$ cat config.mk
export PLATFORM = asap7
export DESIGN_NAME = im_loader
export DESIGN_NICKNAME = d
export VERILOG_FILES = /design/src/rtl/im_loader.sv
export SDC_FILE = /design/constraint.sdc
export NUM_CORES = 1
export LEC_CHECK = 0
export BUFFER_PORTS_ARGS = -buffer_cell BUFx4_ASAP7_75t_R
export CORE_MARGIN = 1
export CORE_UTILIZATION = 54
export CORNER = TC
export CTS_CLUSTER_SIZE = 20
export DETAILED_ROUTE_END_ITERATION = 7
export HOLD_SLACK_MARGIN = 2.0
export MAX_ROUTING_LAYER = M5
export PLACE_DENSITY = 0.8
export RECOVER_POWER = 50
export SYNTH_ARGS = -nofsm -noshare
export SYNTH_HDL_FRONTEND = slang
export SYNTH_SLANG_ARGS = --single-unit
$ cat constraint.sdc
# times in ps, capacitances in fF
create_clock -name i_clk -period 360 [get_ports i_clk]
set_input_delay 18 -clock i_clk [delete_from_list [all_inputs] [get_ports i_clk]]
set_output_delay 18 -clock i_clk [all_outputs]
set_load 0.5 [all_outputs]
$ cat src/rtl/im_loader.sv
// Instruction-memory program loader: packs a byte stream into
// little-endian 32-bit words and writes them from address 0 upward.
module im_loader #(
  parameter int DEPTH_BYTES = 32,
  parameter int CNT_W       = $clog2(DEPTH_BYTES/4)+1
) (
  input  logic             i_clk,
  input  logic             i_rst,
  input  logic             i_start,
  input  logic [CNT_W-1:0] i_load_words,
  input  logic [7:0]       i_rx_data,
  input  logic             i_rx_valid,
  output logic             o_rx_ready,
  output logic             o_wr_en,
  output logic [63:0]      o_wr_addr,
  output logic [31:0]      o_wr_data,
  output logic             o_busy,
  output logic             o_done,
  output logic             o_err,
  output logic [31:0]      o_checksum
);

  localparam int MAX_WORDS = DEPTH_BYTES/4;
  localparam logic [CNT_W-1:0] W_MAX = CNT_W'(MAX_WORDS);

  typedef enum logic [1:0] {
    S_IDLE,
    S_COLLECT,
    S_WRITE,
    S_FIN
  } state_t;

  state_t           r_state;
  logic [CNT_W-1:0] r_count;
  logic [CNT_W-1:0] r_word_idx;
  logic [1:0]       r_byte_idx;
  logic [23:0]      r_buf;
  logic             r_rx_ready;
  logic             r_wr_en;
  logic [63:0]      r_wr_addr;
  logic [31:0]      r_wr_data;
  logic             r_busy;
  logic             r_done;
  logic             r_err;
  logic [31:0]      r_checksum;

  logic             w_hs;
  logic [CNT_W-1:0] w_next_idx;
  logic [63:0]      w_addr;

  assign w_hs       = i_rx_valid & r_rx_ready;
  assign w_next_idx = r_word_idx + CNT_W'(1);
  assign w_addr     = {{(62-CNT_W){1'b0}}, r_word_idx, 2'b00};

  always_ff @(posedge i_clk) begin
    if (i_rst) begin
      r_state    <= S_IDLE;
      r_count    <= '0;
      r_word_idx <= '0;
      r_byte_idx <= '0;
      r_buf      <= '0;
      r_rx_ready <= 1'b0;
      r_wr_en    <= 1'b0;
      r_wr_addr  <= '0;
      r_wr_data  <= '0;
      r_busy     <= 1'b0;
      r_done     <= 1'b0;
      r_err      <= 1'b0;
      r_checksum <= '0;
    end else begin
      r_err <= 1'b0;
      unique case (r_state)
        S_IDLE: begin
          if (i_start) begin
            if (i_load_words == '0) begin
              r_checksum <= '0;
              r_done     <= 1'b1;
              r_busy     <= 1'b1;
              r_state    <= S_FIN;
            end else if (i_load_words > W_MAX) begin
              r_err <= 1'b1;
            end else begin
              r_count    <= i_load_words;
              r_word_idx <= '0;
              r_byte_idx <= '0;
              r_checksum <= '0;
              r_rx_ready <= 1'b1;
              r_busy     <= 1'b1;
              r_state    <= S_COLLECT;
            end
          end
        end
        S_COLLECT: begin
          if (w_hs) begin
            r_byte_idx <= r_byte_idx + 2'd1;
            unique case (r_byte_idx)
              2'd0: r_buf[7:0]   <= i_rx_data;
              2'd1: r_buf[15:8]  <= i_rx_data;
              2'd2: r_buf[23:16] <= i_rx_data;
              2'd3: begin
                // Lane 3 completes the word; present it straight to the write port.
                r_wr_data  <= {i_rx_data, r_buf};
                r_wr_addr  <= w_addr;
                r_wr_en    <= 1'b1;
                r_rx_ready <= 1'b0;
                r_state    <= S_WRITE;
              end
            endcase
          end
        end
        S_WRITE: begin
          r_wr_en    <= 1'b0;
          r_checksum <= r_checksum ^ r_wr_data;
          r_word_idx <= w_next_idx;
          if (w_next_idx == r_count) begin
            r_done  <= 1'b1;
            r_state <= S_FIN;
          end else begin
            r_rx_ready <= 1'b1;
            r_state    <= S_COLLECT;
          end
        end
        S_FIN: begin
          r_done  <= 1'b0;
          r_busy  <= 1'b0;
          r_state <= S_IDLE;
        end
      endcase
    end
  end

  assign o_rx_ready = r_rx_ready;
  assign o_wr_en    = r_wr_en;
  assign o_wr_addr  = r_wr_addr;
  assign o_wr_data  = r_wr_data;
  assign o_busy     = r_busy;
  assign o_done     = r_done;
  assign o_err      = r_err;
  assign o_checksum = r_checksum;

endmodule

==> results of run 1 <==
per-layer routing:
metal | wire, um | global-route usage (%)
M2 | 490 | 17.7
M3 | 688 | 18.1
M4 | 98 | 2.75
M5 | 75 | 3.82
M6 | 0 | -
M7 | 0 | -
report_power, final:
part           switching [uW]  internal, uW
clock network             124           112
logic                    36.6          24.2
registers                5.24           362
cells in the mapped netlist (all sizes together), types with 2 or more instances:
master  number
AND2         6
AND3        37
AND4         4
AO21         3
AO32         2
AOI21        3
BUF         95
DFFHQN     109
INV         89
NAND2       60
NOR2         8
OA21         4
OA211       68
OAI21       33
OR2         10
OR3         45
OR4          4
XNOR2        4
worst max-delay path, stage by stage, from the launching register on:
cell and delay, ps:
DFFHQNx1 85, INVx1 39, OA22x2 36, BUFx2 64, OR3x1 38, AND3x1 24
cell type report:
| cell class | instances | area, um^2 |
|---|---|---|
| Multi-Input combinational cell | 301 | 30.9 |
| Sequential cell | 109 | 31.8 |
| Clock inverter | 4 | 0.394 |
| Fill cell | 719 | 50.4 |
| Inverter | 89 | 3.97 |
| Clock buffer | 12 | 1.91 |
| Timing Repair Buffer | 113 | 11.0 |
| Tap cell | 86 | 2.51 |
| Tie cell | 60 | 2.62 |
registers in the layout, summed over array words and instances (netlist names):
| name | flops |
|---|---|
| o_checksum | 32 |
| o_wr_data | 32 |
| r_buf | 24 |
| o_wr_addr | 4 |
| r_count | 4 |
| r_word_idx | 4 |
| r_byte_idx | 2 |
| r_state | 2 |
| o_busy | 1 |
| o_done | 1 |
| o_err | 1 |
| o_rx_ready | 1 |
| o_wr_en | 1 |
metrics by stage:
stage	cell area [um^2]	hold slack, ps	std cells
after floorplan	76.9	37.4	654
after global placement	81.3	47.8	738
after detailed placement	81.3	48.5	738
after CTS	84.8	3.19	770
after global routing	85.0	2.13	774
final	85.0	6.58	774
cell families after synthesis:
group / count (synthesis) / share of synthesized area, %
AND/OR/NAND/NOR: 176 / 21.3
other: 1 / 0.0589
buffers and inverters: 184 / 15.5
XOR/XNOR: 5 / 1.08
AO/OA/AOI/OAI: 120 / 19.3
flip-flops: 109 / 42.8
how the worst max path moves through the flow:
stage	startpoint	endpoint	slack, ps	depth (start not counted)
finish	r_state[0]	o_checksum[10]	36	5
global route	r_state[0]	o_checksum[15]	30	5
CTS	r_state[0]	r_buf[8]	54	4
detailed placement	r_state[0]	r_buf[8]	56	4
global placement	r_state[0]	r_buf[8]	63	4
floorplan	r_state[1]	r_buf[14]	87	8
==> results_dict.tcl, run 1 <==
set metrics [dict create \
    reg2reg_to "o_checksum[10]" \
    final_common_cell "DFFHQNx1" \
    yosys-top-cells-area "DFFHQNx1, OA211x2, BUFx2, NAND2x1, OR3x1" \
    io_pins 149 \
    cp.arrival_ps 378 \
    dr.first_iter.drc_count 122 \
    avgSynthCellArea_um2 0.125 \
    skew_ps 4.75 \
    cp_data_required_time_ps 414 \
    ff2ff_path_depth 5 \
    drt-pass1-iter-count 3 \
    vdd_drop_max_v 0.00362 \
    worst_slack_ps 36.1 \
    max_freq_mhz 3090 \
    drive_gt1_share_pct 33.1 \
    start_util_pct 54.8 \
    netlist_instances 595 \
    die_area_um2 188 \
    postCtsSetupRepairBufs 0 \
    grt_usage_pct 11.3 \
    r2r_start "r_state[0]" \
    htree_num_levels 3 \
    slew_violations 0 \
    powerDensity_mw_per_mm2 7810 \
    vias 5028 \
    min_to "r_buf[9]" \
    nets 699 \
    routabilityCongestion 0.561 \
    yosysWarnings 1 \
    numCtsBuffers 9 \
    final-hold-violation-count 0 \
    synthToLayoutAreaGrowth_pct 14.5 \
    worstSetupEndpointType "register" \
    holdCritStartpoint "i_rx_data[1]" \
    hpwlAfterDp_um 981 \
    wl_per_cell_um 1.75 \
    cts_hold_buf 16 \
    n_antenna_cell 0 \
    clk_pin_slew_worst_paths_ps 32 \
    critPathKind "reg2reg" \
    grt_max_degree 71 \
    worstPathMaxFanout 33 \
    power_uw 664 \
    maxCapViolations 0 \
    die_w_um 13.7 \
    setup_violations 0 \
    min_path_cells 3 \
    r2r_setup_slack_ps 36 \
    clock_latency_ps 68 \
    grt-ovfl-total 0 \
    clockRootBuffer "BUFx4" \
    final_core_util_pct 62.8 \
    grt_setup_unrepaired "no" \
    hold_class "in2reg" \
    cp-start-kind "register" \
    clock-sinks 109 \
    ant_nets 0 \
    period_needed_ps 324 \
    grt_pass1_wl_um 2170 \
    cts_resized 0 \
    cts_tree "built" \
    avgViaCountPerCell 6.50 \
    cts.path.max_buffers 2 \
    async_flop_share_pct 0 \
    synth_seq_cells 109 \
    synth_area_um2 74.3 \
    worst_pin_slew_ps 165 \
    fin_crit_sh_pct 90.0 \
    synth_ff_type "DFFHQNx1" \
    relSlewSlack_pct 48.5 \
    layout_common_cells "DFFHQNx1, BUFx4, INVx1" \
    yosysTopAreaCellShare_pct 42.8 \
    drc_errors 0 \
    rows 43 \
    status "finished clean" \
    p_leak_uw 0.0863 \
    post-place-ws_ps 55.7 \
    chipHeight_um 13.7 \
    ys_types 33 \
    numPortBuffers 88 \
    yosysTopAreaCell "DFFHQNx1" \
    grt_pass1_vias 4740 \
    tns_ps 0 \
    fp.coreArea_um2 135 \
    routed_wl_um 1350 \
    synth-seq-area-share_pct 42.8 \
]
No activity file was read; power rests on OpenSTA's default activity.
==> run 2, diff against run 1 <==
--- a/config.mk
+++ b/config.mk
@@ -5,9 +5,10 @@
 export SDC_FILE = /design/constraint.sdc
 export NUM_CORES = 1
 export LEC_CHECK = 0
+export ABC_AREA = 1
 export BUFFER_PORTS_ARGS = -buffer_cell BUFx4_ASAP7_75t_R
 export CORE_MARGIN = 1
-export CORE_UTILIZATION = 54
+export CORE_UTILIZATION = 55
 export CORNER = TC
 export CTS_CLUSTER_SIZE = 20
 export DETAILED_ROUTE_END_ITERATION = 7
==> run 2 against run 1 <==
Against the previous run: die area is 4.9% higher; cell area is 7.4% higher; fmax is 4.3% higher; largest cell class is now multi-input gates; critical path type unchanged; synthesized cell count is 7.4% higher.
==> results_dict.tcl, run 2 <==
set metrics [dict create \
    worstSetupEndpointType "register" \
    wl_per_cell_um 1.69 \
    worst_slack_ps 49.3 \
    grt_max_degree 39 \
    setup_violations 0 \
    worst_pin_slew_ps 130 \
    postCtsSetupRepairBufs 0 \
    clock_latency_ps 69 \
    fillers 743 \
    reg2reg_to "o_checksum[22]" \
    grt_pass1_vias 4967 \
    path_cells "INVx2, NOR2x2, AO21x2, BUFx2, NAND2x2, XOR2x1, AND3x2" \
    nets 757 \
    netlist_instances 639 \
    io_pins 149 \
    numCtsBuffers 9 \
    synth_seq_cells 109 \
    yosysTopAreaCell "DFFHQNx1" \
    grt_setup_unrepaired "no" \
    vdd_drop_max_v 0.00308 \
    dr.first_iter.drc_count 97 \
    period_needed_ps 311 \
    grt_usage_pct 11.6 \
    final-hold-violation-count 0 \
    ys_types 28 \
    grt-ovfl-total 0 \
    relSlewSlack_pct 59.3 \
    ff2ff_path_depth 7 \
    yosys-top-cells-area "DFFHQNx1, OA21x2, BUFx2, INVx1, XOR2x1" \
    r2r_setup_slack_ps 49 \
    max_freq_mhz 3220 \
    holdCritStartpoint "i_rst" \
    n_antenna_cell 0 \
    cts_tree "built" \
    numPortBuffers 88 \
    fp.coreArea_um2 142 \
    worstPathMaxFanout 12 \
    drc_errors 0 \
    powerDensity_mw_per_mm2 7190 \
    clock-sinks 109 \
    clockRootBuffer "BUFx4" \
    layout.area.seq_um2 31.8 \
    slowest_delay_ps 75 \
    yosysWarnings 1 \
    final_common_cell "INVx1" \
    multi_input_area_um2 34.8 \
    ant_nets 0 \
    min_to "o_rx_ready" \
    slew_violations 0 \
    critPathKind "reg2reg" \
    fin_crit_sh_pct 86.3 \
    drt-pass1-iter-count 3 \
    synth_ff_type "DFFHQNx1" \
    final_core_util_pct 64.1 \
    grt_pass1_wl_um 2300 \
    cp.arrival_ps 366 \
    post-place-ws_ps 68.5 \
    die_w_um 14.1 \
    power_uw 656 \
    cp_data_required_time_ps 415 \
    routabilityCongestion 0.579 \
    chipHeight_um 14.1 \
    async_flop_share_pct 0 \
    clk_pin_slew_worst_paths_ps 30 \
    r2r_start "r_state[0]" \
    status "finished clean" \
    htree_num_levels 3 \
    avgSynthCellArea_um2 0.125 \
    p_leak_uw 0.0969 \
    yosysTopAreaCellShare_pct 39.8 \
    die_area_um2 198 \
    start_util_pct 56.1 \
    hpwlAfterDp_um 1060 \
    routed_wl_um 1410 \
    cts.path.max_buffers 2 \
    maxCapViolations 0 \
    cp-start-kind "register" \
    slowest_stage "DFFHQNx1" \
    vias 5062 \
    avgViaCountPerCell 6.07 \
    synth-seq-area-share_pct 39.8 \
    synthToLayoutAreaGrowth_pct 14.2 \
    synth_area_um2 80.0 \
    hold_class "in2reg" \
    synth_common_cells "INVx1, DFFHQNx1, OA21x2, BUFx2, NAND2x1" \
    drive_gt1_share_pct 45.0 \
    tns_ps 0 \
    min_path_cells 4 \
    synth_most_common_cell "INVx1" \
    layout_common_cells "INVx1, DFFHQNx1, OA21x2, BUFx4, TIELOx1" \
    rows 44 \
    skew_ps 5.18 \
]
==> run 2: per-stage QoR <==
stage	cell area, um^2	cells	hold slack, ps
2_1_floorplan	82.5	698	12.7
3_3_place_gp	87.4	792	43.3
3_5_place_dp	87.4	792	44.0
4_1_cts	91.3	833	2.06
5_1_grt	91.3	834	2.08
6_report	91.3	834	4.36
==> run 2: what timing repair did <==
item,in CTS,in global routing
hold buffers,25,1
resized for setup,0,0
hold endpoints to repair,24,1
==> run 2: power breakdown <==
part / total (uW) / internal (uW) / leakage [uW] / switching [uW]
Combinational: 71.5 / 26.7 / 0.0703 / 44.7
Clock: 218 / 98.8 / 0.00268 / 119
Sequential: 367 / 363 / 0.0239 / 4.20
Total: 656 / 488 / 0.0969 / 168
==> run 2: final cells by class <==
cell class / count / area share [%]
clock buffers: 13 / 1.96
clock inverters: 3 / 0.287
inverters: 128 / 6.18
multi-input cells: 309 / 38.1
flip-flops and latches: 109 / 34.8
well taps: 88 / 2.81
tie cells: 60 / 2.87
repair buffers: 124 / 13.0
==> run 2: layer usage <==
metal	vias up	routed length, um	GRT usage [%]	share of wire, %
M7	-	0	-	0
M6	0	0	-	0
M5	0	78	3.13	5.5
M4	100	138	3.80	9.8
M3	299	701	18.4	50
M2	2661	491	18.3	35
M1	2002	-	-	-
==> run 2: worst max path at each step <==
| stage | start | end | cells past startpoint |
|---|---|---|---|
| 2_1_floorplan | r_state[0] | r_word_idx[1] | 8 |
| 3_3_place_gp | r_state[0] | o_checksum[26] | 7 |
| 3_5_place_dp | r_state[0] | o_checksum[24] | 7 |
| 4_1_cts | r_state[0] | o_checksum[22] | 7 |
| 5_1_grt | r_state[0] | o_checksum[22] | 7 |
| 6_report | r_state[0] | o_checksum[22] | 7 |
==> run 2: logic make-up after synthesis <==
logic type	after synthesis	share of synthesized area, %
AOI/OAI and AO/OA	142	18.6
DFF	109	39.8
other	1	0.0547
buffers and inverters	220	16.7
and+or+nand+nor	133	17.6
xor gates and xnor gates	34	7.33
==> run 2: critical path, delay by kind of cell, from the launching register on <==
kind	cells	cell delay (ps)
and+or+nand+nor	3	77
xor gates and xnor gates	1	25
AOI/OAI and AO/OA	1	33
buffers and inverters	2	79
DFF	1	75
==> run 3, diff against run 2 <==
--- a/config.mk
+++ b/config.mk
@@ -7,6 +7,7 @@
 export LEC_CHECK = 0
 export ABC_AREA = 1
 export BUFFER_PORTS_ARGS = -buffer_cell BUFx4_ASAP7_75t_R
+export CORE_ASPECT_RATIO = 1.75
 export CORE_MARGIN = 1
 export CORE_UTILIZATION = 55
 export CORNER = TC
==> run 3 against run 2 <==
Against the previous run: count of clock-buffer cells in the layout increased by 1; clock skew decreased by 0.72 ps; sequential cell count unchanged; critical path depth unchanged; die area increased by 0.96%; power increased by 2.7%; utilization increased by 0.61 points; sequential share of layout area decreased by 0.24 points.
==> results_dict.tcl, run 3 (synthesis results as in run 2) <==
set metrics [dict create \
    start_util_pct 56.3 \
    chipHeight_um 18.0 \
    global_route.peak_usage_layer "M3" \
    fin_crit_sh_pct 88.8 \
    final-hold-violation-count 0 \
    critPathKind "reg2reg" \
    wl_m3_um 788 \
    hold_class "in2reg" \
    vdd_drop_max_v 0.00262 \
    drc_errors 0 \
    cts_tree "built" \
    cts.path.max_buffers 2 \
    clk_pin_slew_worst_paths_ps 31 \
    wl_per_cell_um 1.69 \
    numPortBuffers 88 \
    numCtsBuffers 9 \
    routed_wl_um 1450 \
    nets 753 \
    dr.first_iter.drc_count 124 \
    synthToLayoutAreaGrowth_pct 15.0 \
    layout_common_cells "INVx1, DFFHQNx1, OA21x2, BUFx4, TIELOx1" \
    routabilityCongestion 0.596 \
    status "finished clean" \
    grt_util_m3_pct 20.1 \
    stdcell_area_um2 91.9 \
    period_needed_ps 320 \
    fp.coreArea_um2 142 \
    grt_max_degree 68 \
    p_leak_uw 0.0966 \
    final_common_cell "INVx1" \
    htree_num_levels 3 \
    wl_m2_um 477 \
    grt_setup_unrepaired "no" \
    cp_data_required_time_ps 416 \
    slew_violations 0 \
    grt_usage_pct 11.7 \
    grtUsagem2_pct 17.1 \
    tns_ps 0 \
    ant_nets 0 \
    skew_ps 4.46 \
    dpl_cell_area_um2 87.9 \
    cp-start-kind "register" \
    worst_pin_slew_ps 164 \
    worstPathMaxFanout 37 \
    grt_pass1_wl_um 2300 \
    worstSetupEndpointType "register" \
    drive_gt1_share_pct 44.6 \
    clock_latency_ps 68 \
    die_area_um2 199 \
    powerDensity_mw_per_mm2 7330 \
    postCtsSetupRepairBufs 0 \
    setup_violations 0 \
    vias 5026 \
    relSlewSlack_pct 48.9 \
    avgViaCountPerCell 5.86 \
    use_m4_pct 2.07 \
    maxCapViolations 0 \
    hpwlAfterDp_um 1100 \
    max_freq_mhz 3130 \
    cts_resized 0 \
    grt-ovfl-total 0 \
    clockRootBuffer "BUFx4" \
    cp.arrival_ps 375 \
    grt_pass1_vias 4984 \
    io_pins 149 \
    clock-sinks 109 \
    die_w_um 11.1 \
    rows 58 \
    drt-pass1-iter-count 4 \
    wl_m4_um 104 \
    n_antenna_cell 0 \
]
## run 3: cell type report
cell class                      instances  area [um^2]
Inverter                              128         5.64
Clock inverter                          2        0.190
Fill cell                             737         50.1
Timing Repair Buffer                  120         11.5
Tie cell                               60         2.62
Multi-Input combinational cell        309         34.7
Clock buffer                           14         2.08
Sequential cell                       109         31.8
Tap cell                              116         3.38
## run 3: power by group
part	total, uW	switching [uW]	internal [uW]
clock network	235	119	116
registers	367	4.28	363
logic	71.6	45.1	26.5
total	674	169	505
## run 3: critical path, stage by stage, from the launching register on
cell and delay, ps:
DFFHQNx1 72, INVx1 28, NOR2x1 27, INVx2 20, NOR2x1 17, BUFx2 70, OA21x2 44, OA21x2 22
## run 3: path summary, 6_finish.rpt
kind | from | end | slack, ps | depth (start not counted)
min | i_load_words[2] | r_count[2] | 6 | 3
max reg2reg | r_state[1] | o_wr_data[30] | 40 | 7
max | r_state[1] | o_wr_data[30] | 40 | 7
min reg2reg | o_done | o_done | 54 | 1
## run 3: what timing repair did
item,in CTS,in global routing
endpoints found under the hold margin,24,1
setup endpoints to repair,0,0
hold buffers,25,1
## run 3: per-stage QoR
stage                     std cells  hold slack, ps  utilization [%]  setup slack (ps)  power [uW]
after floorplan                 698            12.7                -              96.0         453
after global placement          816            43.8             61.9              70.8         448
after detailed placement        816            43.8             61.9              66.4         449
after CTS                       857            2.64             64.7              62.8         674
after global routing            858            2.14             64.7              27.4         688
final                           858            5.63             64.7              40.2         674
## run 3: per-layer routing
metal  share of wire (%)  vias up
M7                     0        -
M6                     0        0
M5                   5.7        0
M4                   7.2       89
M3                    54      300
M2                    33     2640
M1                     -     1997
